## src/rtl/rv32i_types.sv

```systemverilog
// Shared RV32I pipeline types: hazard sequencer state and the bundled
// stage-register control word used by the datapath top.
package rv32i_types;

    typedef enum logic [1:0] {
        RUN    = 2'd0,
        I_DONE = 2'd1,
        D_DONE = 2'd2
    } hz_state_t;

    typedef struct packed {
        logic pc_load;
        logic load_if_id;
        logic load_id_ex;
        logic load_ex_mem;
        logic load_mem_wb;
        logic flush_if_id;
        logic flush_id_ex;
    } stage_ctrl_t;

    localparam stage_ctrl_t CTRL_HOLD = '{
        pc_load: 1'b0, load_if_id: 1'b0, load_id_ex: 1'b0, load_ex_mem: 1'b0,
        load_mem_wb: 1'b0, flush_if_id: 1'b0, flush_id_ex: 1'b0
    };

    localparam stage_ctrl_t CTRL_ADVANCE = '{
        pc_load: 1'b1, load_if_id: 1'b1, load_id_ex: 1'b1, load_ex_mem: 1'b1,
        load_mem_wb: 1'b1, flush_if_id: 1'b0, flush_id_ex: 1'b0
    };

    localparam stage_ctrl_t CTRL_SQUASH = '{
        pc_load: 1'b1, load_if_id: 1'b1, load_id_ex: 1'b1, load_ex_mem: 1'b1,
        load_mem_wb: 1'b1, flush_if_id: 1'b1, flush_id_ex: 1'b1
    };

    // Hold PC and IF/ID, push a NOP into EX, let the older stages drain.
    localparam stage_ctrl_t CTRL_BUBBLE = '{
        pc_load: 1'b0, load_if_id: 1'b0, load_id_ex: 1'b1, load_ex_mem: 1'b1,
        load_mem_wb: 1'b1, flush_if_id: 1'b0, flush_id_ex: 1'b1
    };

endpackage

```

## src/rtl/load_use_detect.sv

```systemverilog
// Flags an instruction in ID that needs the result of a load still in EX.
module load_use_detect (
    input  logic [4:0] id_rs1,
    input  logic [4:0] id_rs2,
    input  logic [4:0] ex_rd,
    input  logic       ex_is_load,
    output logic       load_use
);

    // x0 never carries a real dependency, so a load targeting it needs no bubble.
    assign load_use = ex_is_load && (ex_rd != 5'd0) &&
                      ((ex_rd == id_rs1) || (ex_rd == id_rs2));

endmodule

```

## src/rtl/pipeline_hazard_ctrl.sv

```systemverilog
// Stall/flush sequencer for the 5-stage pipeline: cache-miss freeze with
// response banking, load-use bubbles, mispredict squash, stall statistics.
module pipeline_hazard_ctrl
    import rv32i_types::*;
#(
    parameter int CNT_W    = 8,
    parameter int MAX_WAIT = 200
) (
    input  logic        clk,
    input  logic        rst,
    input  logic        imem_resp,
    input  logic        dmem_req,
    input  logic        dmem_resp,
    input  logic [4:0]  id_rs1,
    input  logic [4:0]  id_rs2,
    input  logic [4:0]  ex_rd,
    input  logic        ex_is_load,
    input  logic        br_mispredict,
    output logic        pc_load,
    output logic        load_if_id,
    output logic        load_id_ex,
    output logic        load_ex_mem,
    output logic        load_mem_wb,
    output logic        flush_if_id,
    output logic        flush_id_ex,
    output logic        cur_stall,
    output logic [31:0] stall_cycles,
    output logic        timeout
);

    hz_state_t         state, state_next;
    stage_ctrl_t       ctrl;
    logic              load_use;
    logic              i_ok, d_ok, freeze;
    logic [CNT_W-1:0]  wait_cnt;

    load_use_detect u_load_use_detect (
        .id_rs1     (id_rs1),
        .id_rs2     (id_rs2),
        .ex_rd      (ex_rd),
        .ex_is_load (ex_is_load),
        .load_use   (load_use)
    );

    // A banked response counts as ready until the other side catches up.
    assign i_ok   = imem_resp || (state == I_DONE);
    assign d_ok   = !dmem_req || dmem_resp || (state == D_DONE);
    assign freeze = !(i_ok && d_ok);

    // NOTE: every always_comb output gets a default first so no path infers a latch.
    always_comb begin
        ctrl      = CTRL_HOLD;
        cur_stall = 1'b0;
        if (rst) begin
            ctrl = CTRL_HOLD;
        end else if (freeze) begin
            cur_stall = 1'b1;
        end else if (br_mispredict) begin
            ctrl = CTRL_SQUASH;
        end else if (load_use) begin
            ctrl = CTRL_BUBBLE;
        end else begin
            ctrl = CTRL_ADVANCE;
        end
    end

    assign pc_load     = ctrl.pc_load;
    assign load_if_id  = ctrl.load_if_id;
    assign load_id_ex  = ctrl.load_id_ex;
    assign load_ex_mem = ctrl.load_ex_mem;
    assign load_mem_wb = ctrl.load_mem_wb;
    assign flush_if_id = ctrl.flush_if_id;
    assign flush_id_ex = ctrl.flush_id_ex;

    always_comb begin
        state_next = state;
        case (state)
            RUN: begin
                if (freeze && imem_resp)
                    state_next = I_DONE;
                else if (freeze && dmem_req && dmem_resp)
                    state_next = D_DONE;
            end
            I_DONE:  if (d_ok) state_next = RUN;
            D_DONE:  if (i_ok) state_next = RUN;
            default: state_next = RUN;
        endcase
    end

    // NOTE: sequential state uses non-blocking assignments so all registers
    // sample pre-edge values regardless of statement order.
    always_ff @(posedge clk) begin
        if (rst) begin
            state        <= RUN;
            wait_cnt     <= '0;
            stall_cycles <= '0;
            timeout      <= 1'b0;
        end else begin
            state <= state_next;
            if (freeze) begin
                if (wait_cnt != '1)
                    wait_cnt <= wait_cnt + 1'b1;
                stall_cycles <= stall_cycles + 32'd1;
                if (wait_cnt == CNT_W'(MAX_WAIT - 1))
                    timeout <= 1'b1;
            end else begin
                wait_cnt <= '0;
            end
        end
    end

endmodule

```

## config.mk

```make
export PLATFORM = asap7
export DESIGN_NAME = pipeline_hazard_ctrl
export DESIGN_NICKNAME = d
export VERILOG_FILES = /design/src/rtl/rv32i_types.sv /design/src/rtl/load_use_detect.sv /design/src/rtl/pipeline_hazard_ctrl.sv
export SDC_FILE = /design/constraint.sdc
export NUM_CORES = 1
export LEC_CHECK = 0
export ABC_AREA = 1
export BUFFER_PORTS_ARGS = -buffer_cell BUFx4_ASAP7_75t_R
export CAP_MARGIN = 20
export CORE_ASPECT_RATIO = 0.75
export CORE_UTILIZATION = 36
export CORNER = BC
export DETAILED_ROUTE_END_ITERATION = 8
export GPL_ROUTABILITY_DRIVEN = 0
export PLACE_DENSITY_LB_ADDON = 0.2
export SETUP_SLACK_MARGIN = 30.0
export SLEW_MARGIN = 20
export SYNTH_ARGS = -nofsm -noshare
export SYNTH_HDL_FRONTEND = slang
export SYNTH_HIERARCHICAL = 1
export SYNTH_MINIMUM_KEEP_SIZE = 0
export SYNTH_SLANG_ARGS = --single-unit
```

## constraint.sdc

```tcl
# times in ps, capacitances in fF
create_clock -name clk -period 260 [get_ports clk]
set_input_delay 13 -clock clk [delete_from_list [all_inputs] [get_ports clk]]
set_output_delay 13 -clock clk [all_outputs]
set_load 2 [all_outputs]
```

======== Word level (Yosys, flattened, before mapping) ========
Cells that the tools add are included.
Widths: inputs -> output; s select.
cells by class
  add/sub/neg operators ................... 2
  bitwise operators ....................... 1
  mux-type cells .......................... 11
  equality and inequality tests ........... 9
  reductions and logical operators ........ 17
operator list
  cell                   count
  $add 32x1->32 const B  1
  $mux 7                 4
  $eq 5x5->1             2
  $add 8x1->8 const B    1
  $eq 8x8->1 const B     1
  $mux 2                 4
  $ne 8x8->1 const B     1
  $logic_and 1x1->1      6
  $pmux 2 s3             1
  $reduce_bool 5->1      1
  $logic_or 1x1->1       4
  $ne 2x2->1 const B     2
  $ne 3x3->1 const B     1
  $reduce_and 3->1       1
  $eq 2x1->1 const B     1
  $eq 2x2->1 const B     1
  $logic_not 1->1        2
  $logic_not 2->1        1
  $mux 1                 2
  $reduce_and 2->1       1
  $reduce_or 2->1        1
  $not 1->1              1
word-level totals
  output and inout port bits .............. 41
  register bits after elaboration ......... 43
  input bits .............................. 22

======== Longest topological paths before layout ========
Gate-level depths: netlist of run 1.
  depth in word-level cells ............... 10
  depth in mapped cells ................... 9

======== Hierarchy ========
The synthesis of run 1 kept the hierarchy.
modules (own cells, without submodules)
  module                instances  area each (sq um)  cells each  seq. area each (sq um)
  pipeline_hazard_ctrl  1          38.185             323         12.539
  load_use_detect       1          2.668              19          0.000

======== Worst setup path after synthesis of run 1 ========
OpenSTA, ideal clock, no wires.
  kind .................................... reg2out
  start point ............................. reg state[0]
  end point ............................... out pc_load
  slack ................................... 69.4 ps
  arrival time ............................ 177.6 ps
  data required time ...................... 247.0 ps
  stages on the path, launching flop included .. 9
  cell sequence ........................... DFFHQNx1 NAND2x2 NAND2x2 NAND2x2 BUFx12f NOR2x2 AND2x4 AO21x1 BUFx2
on the way
  longest elaborated chain between the ends .. 5
  elaborated cells between the ends (all ways) .. 7
  those cells by class .................... eq/ne: 2; mux: 2; reduce/logical: 3
ends and longest elaborated chain
  item                                             RTL line                                                source
  start, declared                                  pipeline_hazard_ctrl.sv:31                              hz_state_t state, state_next;
  start signal, assigned                           pipeline_hazard_ctrl.sv:99                              state <= state_next;
  $eq 2x1->1 / $eq 2x2->1 (equally long branches)  pipeline_hazard_ctrl.sv:46, pipeline_hazard_ctrl.sv:47
  $logic_or 1x1->1, on equally long branches       pipeline_hazard_ctrl.sv:46, pipeline_hazard_ctrl.sv:47
  $logic_and 1x1->1 *                              pipeline_hazard_ctrl.sv:48                              assign freeze = !(i_ok && d_ok);
  $mux 7 *                                         pipeline_hazard_ctrl.sv:56                              end else if (freeze) begin
  $mux 7 *                                         pipeline_hazard_ctrl.sv:54                              if (rst) begin
  end, declared                                    pipeline_hazard_ctrl.sv:19                              output logic pc_load,
Mark *: on every way between the ends. The rest lies on a longest branch, timed or not.

======== Final worst setup path of run 1 ========
Same ends and word-level chain as after synthesis.

==> results.sh, run 1 <==
export IMPL_post_synth_top_count_cell="NOR2x1"
export IMPL_maxClockFrequency_mhz=4518
export IMPL_cp_data_required_time_ps=247
export IMPL_crit_slowest_cell="DFFHQNx2"
export IMPL_yosysTopAreaCellShare=0.3069
export IMPL_element_type_at_the_critical_path_end="output port"
export IMPL_post_synthesis_instance_area_um2=40.85
export IMPL_layout_area_overhead_vs_synth_pct=23.09
export IMPL_drt_m2_wl_um=371
export IMPL_cp_max_fo=5
export IMPL_syn_num_nets=364
export IMPL_skew_ps=2.358
export IMPL_synthDistinctLibCells=32
export IMPL_final_critical_path_setup_slack_ps=38.64
export IMPL_detail_route_antenna_nets=0
export IMPL_setup_tns_final_ps=0
export IMPL_grt_overflow_total=0
export IMPL_detail_route_drc_violations=0
export IMPL_yosys_most_used_dff="DFFHQNx1"
export IMPL_ratio_of_cells_with_drive_above_1_in_the_final_layout=0.3277
export IMPL_post_route_period_util=0.8514
export IMPL_setup_reg_to_reg_worst_slack_ps=56
export IMPL_rsz0062_at_grt="no"
export IMPL_pre_cts_slack_ps=57.57
export IMPL_r2r_cells=11
export IMPL_finish_utilization=0.4604
export IMPL_numPortBuffers=62
export IMPL_floorplan_rows=33
export IMPL_clkSlewWorstSetupHoldPaths_ps=19
export IMPL_yosys_register_bits=43
export IMPL_timing_final_max_slew_violations=0
export IMPL_drt_pre_antenna_iters=3
export IMPL_arrival_time_worst_endpoint_ps=208
export IMPL_synth_warnings=33
export IMPL_die_width_um=14.30
export IMPL_vias_in_the_first_global_route=2819
export IMPL_crit_start="state[0]"
export IMPL_crit_reg2reg_capture="stall_cycles[20]"
export IMPL_setup_worst_path_end="pc_load"
export IMPL_vdd_drop_max_uv=3433
export IMPL_post_drt_via_cell_ratio=5.863
export IMPL_floorplan_die_area_um2=160.5
export IMPL_r2r_start="state[1]"
export IMPL_synth_seq_area_share=0.3069
export IMPL_vias=2820
export IMPL_synthTopCellsByCount="NOR2x1, INVx1, DFFHQNx1, NAND2x1, AOI21x1"
export IMPL_buffer_depth_of_the_longest_clock_path=2
export IMPL_dp_hpwl_um=628.5
export IMPL_layout_min_cycle_time_ps=221.4
export IMPL_outcome="completed"
export IMPL_critPathMostFrequentCell="NAND2x2"
export IMPL_detailroute_wirelength_m4_um=52
export IMPL_synth_area_per_cell_um2=0.1195
export IMPL_maximum_number_of_pins_on_one_net_before_global_route_repair=20
export IMPL_design_power_total_uw=503.0
export IMPL_cts_tree="built"
export IMPL_power_per_cell_area_mw_per_mm2=10000
export IMPL_clockRootBuffer="BUFx4"
export IMPL_cts_htree_levels=2
export IMPL_worst_path_largest_cell_delay_ps=52
export IMPL_design_portCount=63
export IMPL_global_route_wire_length_before_repair_um=1293
export IMPL_clock_sink_count=43
export IMPL_hp_class="primary input to flip-flop"
export IMPL_die_height_um=11.23
export IMPL_n_antenna_cell=0
export IMPL_cts_buffers=5
export IMPL_clock_latency_ps=43
export IMPL_finalNetCount=436
export IMPL_area_of_the_core_um2=109.2
export IMPL_yosys_area_top_type="DFFHQNx1"
export IMPL_finalHoldViolations=0
export IMPL_synthesis_instances=342
export IMPL_leakagePower_nw=31.00
export IMPL_setup_viol=0
export IMPL_drv_max_cap_violation_count=0
export IMPL_route_final_wire_length_um=779
export IMPL_cp_cell_sequence="NAND2x2, NAND2x2, NAND2x2, NOR2x2, AND2x4, AO21x1, BUFx4"
export IMPL_m3_length_um=322
export IMPL_path_class="flip-flop to output port"
export IMPL_floorplan_initialDensity=0.3740
export IMPL_timing_max_slew_rel_slack=0.7520
export IMPL_drt_wirelength_per_cell_um=1.620
export IMPL_fillCellCount=625
export IMPL_critical_path_startpoint_type="flip-flop"
export IMPL_ys_top_cells_by_area="DFFHQNx1, NOR2x1, NAND2x1"
export IMPL_grtUsageTotal=0.06225
export IMPL_slew_worst_pin_ps=79.37
export IMPL_detail_route_iter0_violations=32
export IMPL_synth_async_reset_ratio=0
cell type report:
cell class	count	area [um^2]	share of cell area
tap	66	1.925	0.03827
clock buffer	7	0.8602	0.01711
inverter	58	2.785	0.05538
clock inverter	1	0.07290	0.001450
multi-input combinational	232	24.63	0.4897
timing repair buffer	74	7.465	0.1484
sequential	43	12.55	0.2496
layout by cell type (no fill, tap or decap), types with 2 or more instances in the layout:
master	instances
AND2x2	7
AND3x1	7
AO21x1	9
AOI21x1	22
BUFx2	2
BUFx3	8
BUFx4	67
BUFx6f	2
DFFHQNx1	42
INVx1	46
INVx2	9
INVx3	3
NAND2x1	43
NAND2x2	8
NAND3x1	10
NOR2x1	65
NOR2x2	4
NOR3x1	2
OA211x2	2
OA21x2	7
OAI21x1	17
OR4x1	7
OR5x1	3
XNOR2x2	3
XOR2x1	4
XOR2x2	7
worst max-delay path, delay by kind of cell, from the launching register on:
family,cells,cell delay [ps]
compound gates,1,17
flops,1,52
simple gates,5,74
buf+inv,1,20
cell families (layout without fill, tap and decap cells):
group | after synthesis | count (layout) | synth area share
flip-flops | 43 | 43 | 0.3069
AND/OR/NAND/NOR | 160 | 160 | 0.3883
XOR/XNOR | 14 | 14 | 0.05639
AO/OA/AOI/OAI | 58 | 58 | 0.1581
buffers and inverters | 67 | 140 | 0.09029
sequential cells by signal, summed over array words and instances, names as in the netlist:
| name | count |
|---|---|
| stall_cycles | 32 |
| wait_cnt | 8 |
| state | 2 |
| timeout | 1 |
per-stage QoR:
step | hold slack, ps | std cells | area (um^2)
after CTS | 2.355 | 475 | 49.75
after floorplan | 24.30 | 342 | 40.85
final | 3.066 | 481 | 50.29
after detailed placement | 35.40 | 462 | 48.35
after global routing | 4.083 | 481 | 50.29
after global placement | 35.13 | 462 | 48.35
power breakdown:
part           switching (mW)  internal, mW  leakage, nW
Combinational          0.0359        0.0420         23.1
Clock                  0.0872        0.0834        0.745
Sequential            0.00323         0.251         7.12
metal layers:
metal | GRT usage | vias up | share of wire
M1 | - | 1201 | -
M2 | 0.1539 | 1467 | 0.48
M3 | 0.1079 | 107 | 0.41
M4 | 0.02301 | 45 | 0.067
M5 | 0.01993 | 0 | 0.041
M6 | 0 | 0 | 0
M7 | 0 | - | 0
what timing repair did:
item / 4_1_cts / 5_1_grt
hold buffers: 2 / 0
gates resized for setup: 0 / 1
endpoints found under the setup margin: 5 / 4
setup buffers: 3 / 6
hold endpoints to repair: 5 / 0
pin swaps: 1 / 1
worst min-delay path by stage:
stage | depth (start not counted) | startpoint | slack, ps | endpoint
2_1_floorplan | 2 | imem_resp | 24 | state[1]
3_3_place_gp | 1 | wait_cnt[7] | 35 | wait_cnt[7]
3_5_place_dp | 1 | wait_cnt[7] | 35 | wait_cnt[7]
4_1_cts | 3 | rst | 2 | stall_cycles[6]
5_1_grt | 3 | rst | 4 | stall_cycles[6]
6_report | 3 | rst | 3 | stall_cycles[6]
Power figures use the tool's default switching activity.
==> inputs of run 2 (changes only) <==
CORE_ASPECT_RATIO = 0.8   (was 0.75)
==> results.sh, run 2 (synthesis gave the netlist of run 1 again) <==
export IMPL_die_width_um=13.91
export IMPL_maxClockFrequency_mhz=4483
export IMPL_die_height_um=11.53
export IMPL_commonest_cells_after_routing_fill_and_taps_aside="BUFx4, NOR2x1, INVx1, NAND2x1, DFFHQNx1"
export IMPL_path_delay_family="simple AND/OR/NAND/NOR gates"
export IMPL_rsz0062_at_grt="no"
export IMPL_cts_tree="built"
export IMPL_finalNetCount=431
export IMPL_n_antenna_cell=0
export IMPL_vias_in_the_first_global_route=2737
export IMPL_post_dp_cell_area_um2=48.43
export IMPL_numPortBuffers=62
export IMPL_cts_htree_levels=2
export IMPL_cellInternalPower_uw=360.5
export IMPL_leakagePower_nw=30.36
export IMPL_critPathMostFrequentCell="NAND2x2"
export IMPL_outcome="completed"
export IMPL_ratio_of_cells_with_drive_above_1_in_the_final_layout=0.3195
export IMPL_clkSlewWorstSetupHoldPaths_ps=19
export IMPL_vdd_drop_max_uv=2713
export IMPL_crit_slowest_cell="DFFHQNx1"
export IMPL_power_share_clock=0.319
export IMPL_layout_min_cycle_time_ps=223.0
export IMPL_post_route_period_util=0.8579
export IMPL_layout_area_overhead_vs_synth_pct=21.74
export IMPL_clockRootBuffer="BUFx4"
export IMPL_path_class="flip-flop to output port"
export IMPL_design_power_total_uw=483.7
export IMPL_switching_share=0.2546
export IMPL_pwr_share_seq=0.526
export IMPL_pre_cts_slack_ps=57.57
export IMPL_slew_worst_pin_ps=116.9
export IMPL_hp_class="primary input to flip-flop"
export IMPL_floorplan_initialDensity=0.3746
export IMPL_post_drt_via_cell_ratio=6.069
export IMPL_largest_register="stall_cycles"
export IMPL_detail_route_drc_violations=0
export IMPL_drt_wirelength_per_cell_um=1.621
export IMPL_detail_route_antenna_nets=0
export IMPL_p_switching_uw=123.1
export IMPL_critical_path_startpoint_type="flip-flop"
export IMPL_share_comb_of_total_power=0.154
export IMPL_cp_max_fo=6
export IMPL_layout_commonest_cell="BUFx4"
export IMPL_timing_max_slew_rel_slack=0.6346
export IMPL_design_portCount=63
export IMPL_drt_pre_antenna_iters=3
export IMPL_dp_cells=465
export IMPL_cp_data_required_time_ps=247
export IMPL_element_type_at_the_critical_path_end="output port"
export IMPL_final_critical_path_setup_slack_ps=36.96
export IMPL_cts_buffers=5
export IMPL_skew_ps=2.586
export IMPL_biggestRegsByFlops="stall_cycles: 32 flops, wait_cnt: 8 flops, state: 2 flops"
export IMPL_floorplan_die_area_um2=160.4
export IMPL_route_final_wire_length_um=775
export IMPL_buffer_depth_of_the_longest_clock_path=2
export IMPL_finish_instance_area_um2=49.73
export IMPL_maximum_number_of_pins_on_one_net_before_global_route_repair=16
export IMPL_clock_sink_count=43
export IMPL_area_of_the_core_um2=109.1
export IMPL_clock_latency_ps=43
export IMPL_setup_viol=0
export IMPL_timing_final_max_slew_violations=0
export IMPL_finalHoldViolations=0
export IMPL_timing_critical_path_buf_inv=2
export IMPL_cp_cell_sequence="INVx3, NAND2x2, NAND2x2, NAND2x2, NOR2x2, AND2x4, AO21x1, BUFx4"
export IMPL_power_per_cell_area_mw_per_mm2=9725
export IMPL_largest_register_ff_count=32
export IMPL_detail_route_iter0_violations=17
export IMPL_global_route_wire_length_before_repair_um=1267
export IMPL_final_cells=478
export IMPL_grt_overflow_total=0
export IMPL_worst_path_largest_cell_delay_ps=48
export IMPL_setup_tns_final_ps=0
export IMPL_grtUsageTotal=0.06061
export IMPL_vias=2901
export IMPL_dp_hpwl_um=617.1
export IMPL_floorplan_rows=34
export IMPL_arrival_time_worst_endpoint_ps=210
export IMPL_drv_max_cap_violation_count=0
-- run 2: what timing repair did --
| item | in CTS | in global routing |
|---|---|---|
| hold buffers | 2 | 0 |
| setup endpoints to repair | 5 | 3 |
| setup buffers | 3 | 0 |
| hold endpoints to repair | 5 | 0 |
| pin swaps | 1 | 0 |
| gates resized for setup | 0 | 1 |
-- run 2: stage by stage --
stage | utilization | hold WS, ps
3_5_place_dp | 0.4441 | 36.02
3_3_place_gp | 0.4441 | 35.13
6_report | 0.4560 | 6.383
5_1_grt | 0.4560 | 4.849
4_1_cts | 0.4559 | 3.549
2_1_floorplan | - | 24.30
-- run 2: area by class of cell --
class | count | area [um^2]
timing repair buffer | 69 | 6.969
inverter | 58 | 2.785
clock buffer | 8 | 0.8165
tap | 68 | 1.983
sequential | 43 | 12.55
fill | 609 | 59.33
multi-input combinational | 232 | 24.63
-- run 2: final timing paths --
check	from	to	slack, ps	depth (start not counted)
setup / recovery	state[1]	pc_load	37	8
hold / removal	dmem_req	state[1]	6	3
setup reg to reg	state[1]	stall_cycles[20]	50	11
hold reg to reg	wait_cnt[7]	wait_cnt[7]	37	1
-- run 2: routing by layer --
metal  vias to the layer above  wire [um]  global-route usage
M7                           -          0                   0
M6                           0          0                   0
M5                           0         27             0.01937
M4                          40         59             0.02821
M3                         112        326              0.1025
M2                        1556        363              0.1491
M1                        1193          -                   -
-- run 2: power groups by stage --
stage	combinational (mW)	sequential [mW]	clock (mW)
finish	0.0747	0.255	0.154
global route	0.0777	0.254	0.163
CTS	0.0752	0.255	0.157
detailed placement	0.0716	0.264	0
global placement	0.0715	0.264	0
floorplan	0.0498	0.264	0
-- run 2: tightest hold or removal path, stage by stage --
cell and delay [ps]:
BUFx4 16, AND5x1 17, OA21x2 16
==> inputs of run 3 (changes only) <==
CORE_UTILIZATION = 60   (was 36)
==> results.sh, run 3 (synthesis gave the netlist of run 1 again) <==
export IMPL_drt_wirelength_per_cell_um=1.560
export IMPL_detail_route_antenna_nets=0
export IMPL_clkSlewWorstSetupHoldPaths_ps=32
export IMPL_layout_min_cycle_time_ps=223.9
export IMPL_arrival_time_worst_endpoint_ps=211
export IMPL_route_final_wire_length_um=724
export IMPL_floorplan_die_area_um2=105.3
export IMPL_largest_register="stall_cycles"
export IMPL_detail_route_drc_violations=0
export IMPL_element_type_at_the_critical_path_end="output port"
export IMPL_outcome="completed"
export IMPL_layout_area_overhead_vs_synth_pct=20.66
export IMPL_ratio_of_cells_with_drive_above_1_in_the_final_layout=0.3195
export IMPL_drt_m2_wl_um=285
export IMPL_power_per_cell_area_mw_per_mm2=9706
export IMPL_topRoutingLayerUsed="M5"
export IMPL_finalNetCount=431
export IMPL_finish_instance_area_um2=49.30
export IMPL_pwr_share_seq=0.532
export IMPL_vias_in_the_first_global_route=2882
export IMPL_cts_buffers=5
export IMPL_grtUsageTotal=0.08933
export IMPL_power_share_clock=0.313
export IMPL_cts_htree_levels=2
export IMPL_grt_overflow_total=0
export IMPL_drv_max_cap_violation_count=0
export IMPL_switching_share=0.2602
export IMPL_skew_ps=4.597
export IMPL_layout_commonest_cell="NOR2x1"
export IMPL_post_drt_via_cell_ratio=6.220
export IMPL_clockRootBuffer="BUFx2"
export IMPL_drt_pre_antenna_iters=3
export IMPL_share_comb_of_total_power=0.155
export IMPL_cp_data_required_time_ps=247
export IMPL_p_switching_uw=124.5
export IMPL_global_route_wire_length_before_repair_um=1231
export IMPL_m3_length_um=339
export IMPL_die_height_um=9.380
export IMPL_detail_route_iter0_violations=55
export IMPL_n_antenna_cell=0
export IMPL_post_route_period_util=0.8610
export IMPL_slew_worst_pin_ps=98.20
export IMPL_setup_tns_final_ps=0
export IMPL_timing_max_slew_rel_slack=0.6931
export IMPL_cellInternalPower_uw=353.9
export IMPL_maxClockFrequency_mhz=4467
export IMPL_cts_tree="built"
export IMPL_fillCellCount=384
export IMPL_design_portCount=63
export IMPL_path_class="flip-flop to output port"
export IMPL_biggestRegsByFlops="stall_cycles: 32 flops, wait_cnt: 8 flops, state: 2 flops"
export IMPL_area_of_the_core_um2=66.92
export IMPL_finish_utilization=0.7366
export IMPL_commonest_cells_after_routing_fill_and_taps_aside="NOR2x1, BUFx4, INVx1, NAND2x1, DFFHQNx1"
export IMPL_detailroute_wirelength_m4_um=71
export IMPL_finalHoldViolations=0
export IMPL_post_dp_cell_area_um2=48.03
export IMPL_leakagePower_nw=30.35
export IMPL_setup_viol=0
export IMPL_dp_hpwl_um=587.6
export IMPL_vdd_drop_max_uv=2920
export IMPL_die_width_um=11.23
export IMPL_numPortBuffers=62
export IMPL_timing_final_max_slew_violations=0
export IMPL_largest_register_ff_count=32
export IMPL_clock_sink_count=43
export IMPL_clock_latency_ps=42
export IMPL_buffer_depth_of_the_longest_clock_path=2
export IMPL_maximum_number_of_pins_on_one_net_before_global_route_repair=15
export IMPL_critical_path_startpoint_type="flip-flop"
export IMPL_cp_max_fo=6
export IMPL_vias=2886
export IMPL_floorplan_initialDensity=0.6105
export IMPL_floorplan_rows=27
export IMPL_rsz0062_at_grt="no"
export IMPL_hp_class="primary input to flip-flop"
-- run 3: cell types whose count changed in the layout (fill, tap and decap cells not counted) --
cell / change
INVx3: +1
BUFx4f: -1
BUFx12: +1
BUFx4: -5
BUFx2: +4
-- run 3: power groups by stage --
stage / logic [mW] / clock network, mW / registers (mW)
floorplan: 0.0498 / 0 / 0.264
global placement: 0.0705 / 0 / 0.264
detailed placement: 0.0711 / 0 / 0.264
CTS: 0.0747 / 0.150 / 0.254
global route: 0.0771 / 0.156 / 0.255
finish: 0.0742 / 0.150 / 0.254
-- run 3: cell type report --
class | instances | area, um^2 | share of cell area
well taps | 54 | 1.575 | 0.03194
multi-input cells | 232 | 24.63 | 0.4996
flip-flops and latches | 43 | 12.55 | 0.2547
repair buffers | 69 | 6.969 | 0.1414
inverters | 58 | 2.785 | 0.05649
clock buffers | 7 | 0.7144 | 0.01449
clock inverters | 1 | 0.07290 | 0.001479
-- run 3: what timing repair did --
item / 4_1_cts / 5_1_grt
hold buffers: 2 / 0
hold endpoints to repair: 3 / 0
pin swaps: 1 / 0
endpoints found under the setup margin: 5 / 3
setup buffers: 3 / 0
gates resized for setup: 0 / 1
-- run 3: critical path, cell delays in order (launching register included) --
cell	delay, ps
DFFHQNx1	50
INVx3	10
NAND2x2	11
NAND2x2	10
NAND2x2	16
NOR2x2	14
AND2x4	19
AO21x1	17
BUFx4	20
-- run 3: worst paths after layout --
kind | start | to | slack [ps] | cells past startpoint
worst min-delay path | rst | stall_cycles[6] | 4 | 3
worst max register to register | state[1] | stall_cycles[20] | 48 | 11
worst min register to register | wait_cnt[7] | wait_cnt[7] | 38 | 1
worst max-delay path | state[1] | load_if_id | 36 | 8
-- run 3: routing by layer --
metal  vias up  global-route usage
M4          40             0.03584
M1        1194                   -
M3         128              0.1715
M5           0             0.02893
M6           0                   0
M7           -                   0
M2        1524              0.1999
-- run 3: per-stage QoR --
stage / hold WS (ps) / power, mW / worst slack, ps / instances
2_1_floorplan: 24.30 / 0.3138 / 69.39 / 342
3_3_place_gp: 35.22 / 0.3347 / 61.92 / 451
3_5_place_dp: 36.92 / 0.3354 / 58.71 / 451
4_1_cts: 3.255 / 0.4789 / 36.37 / 464
5_1_grt: 4.461 / 0.4881 / 30.26 / 464
6_report: 4.422 / 0.4784 / 36.14 / 464
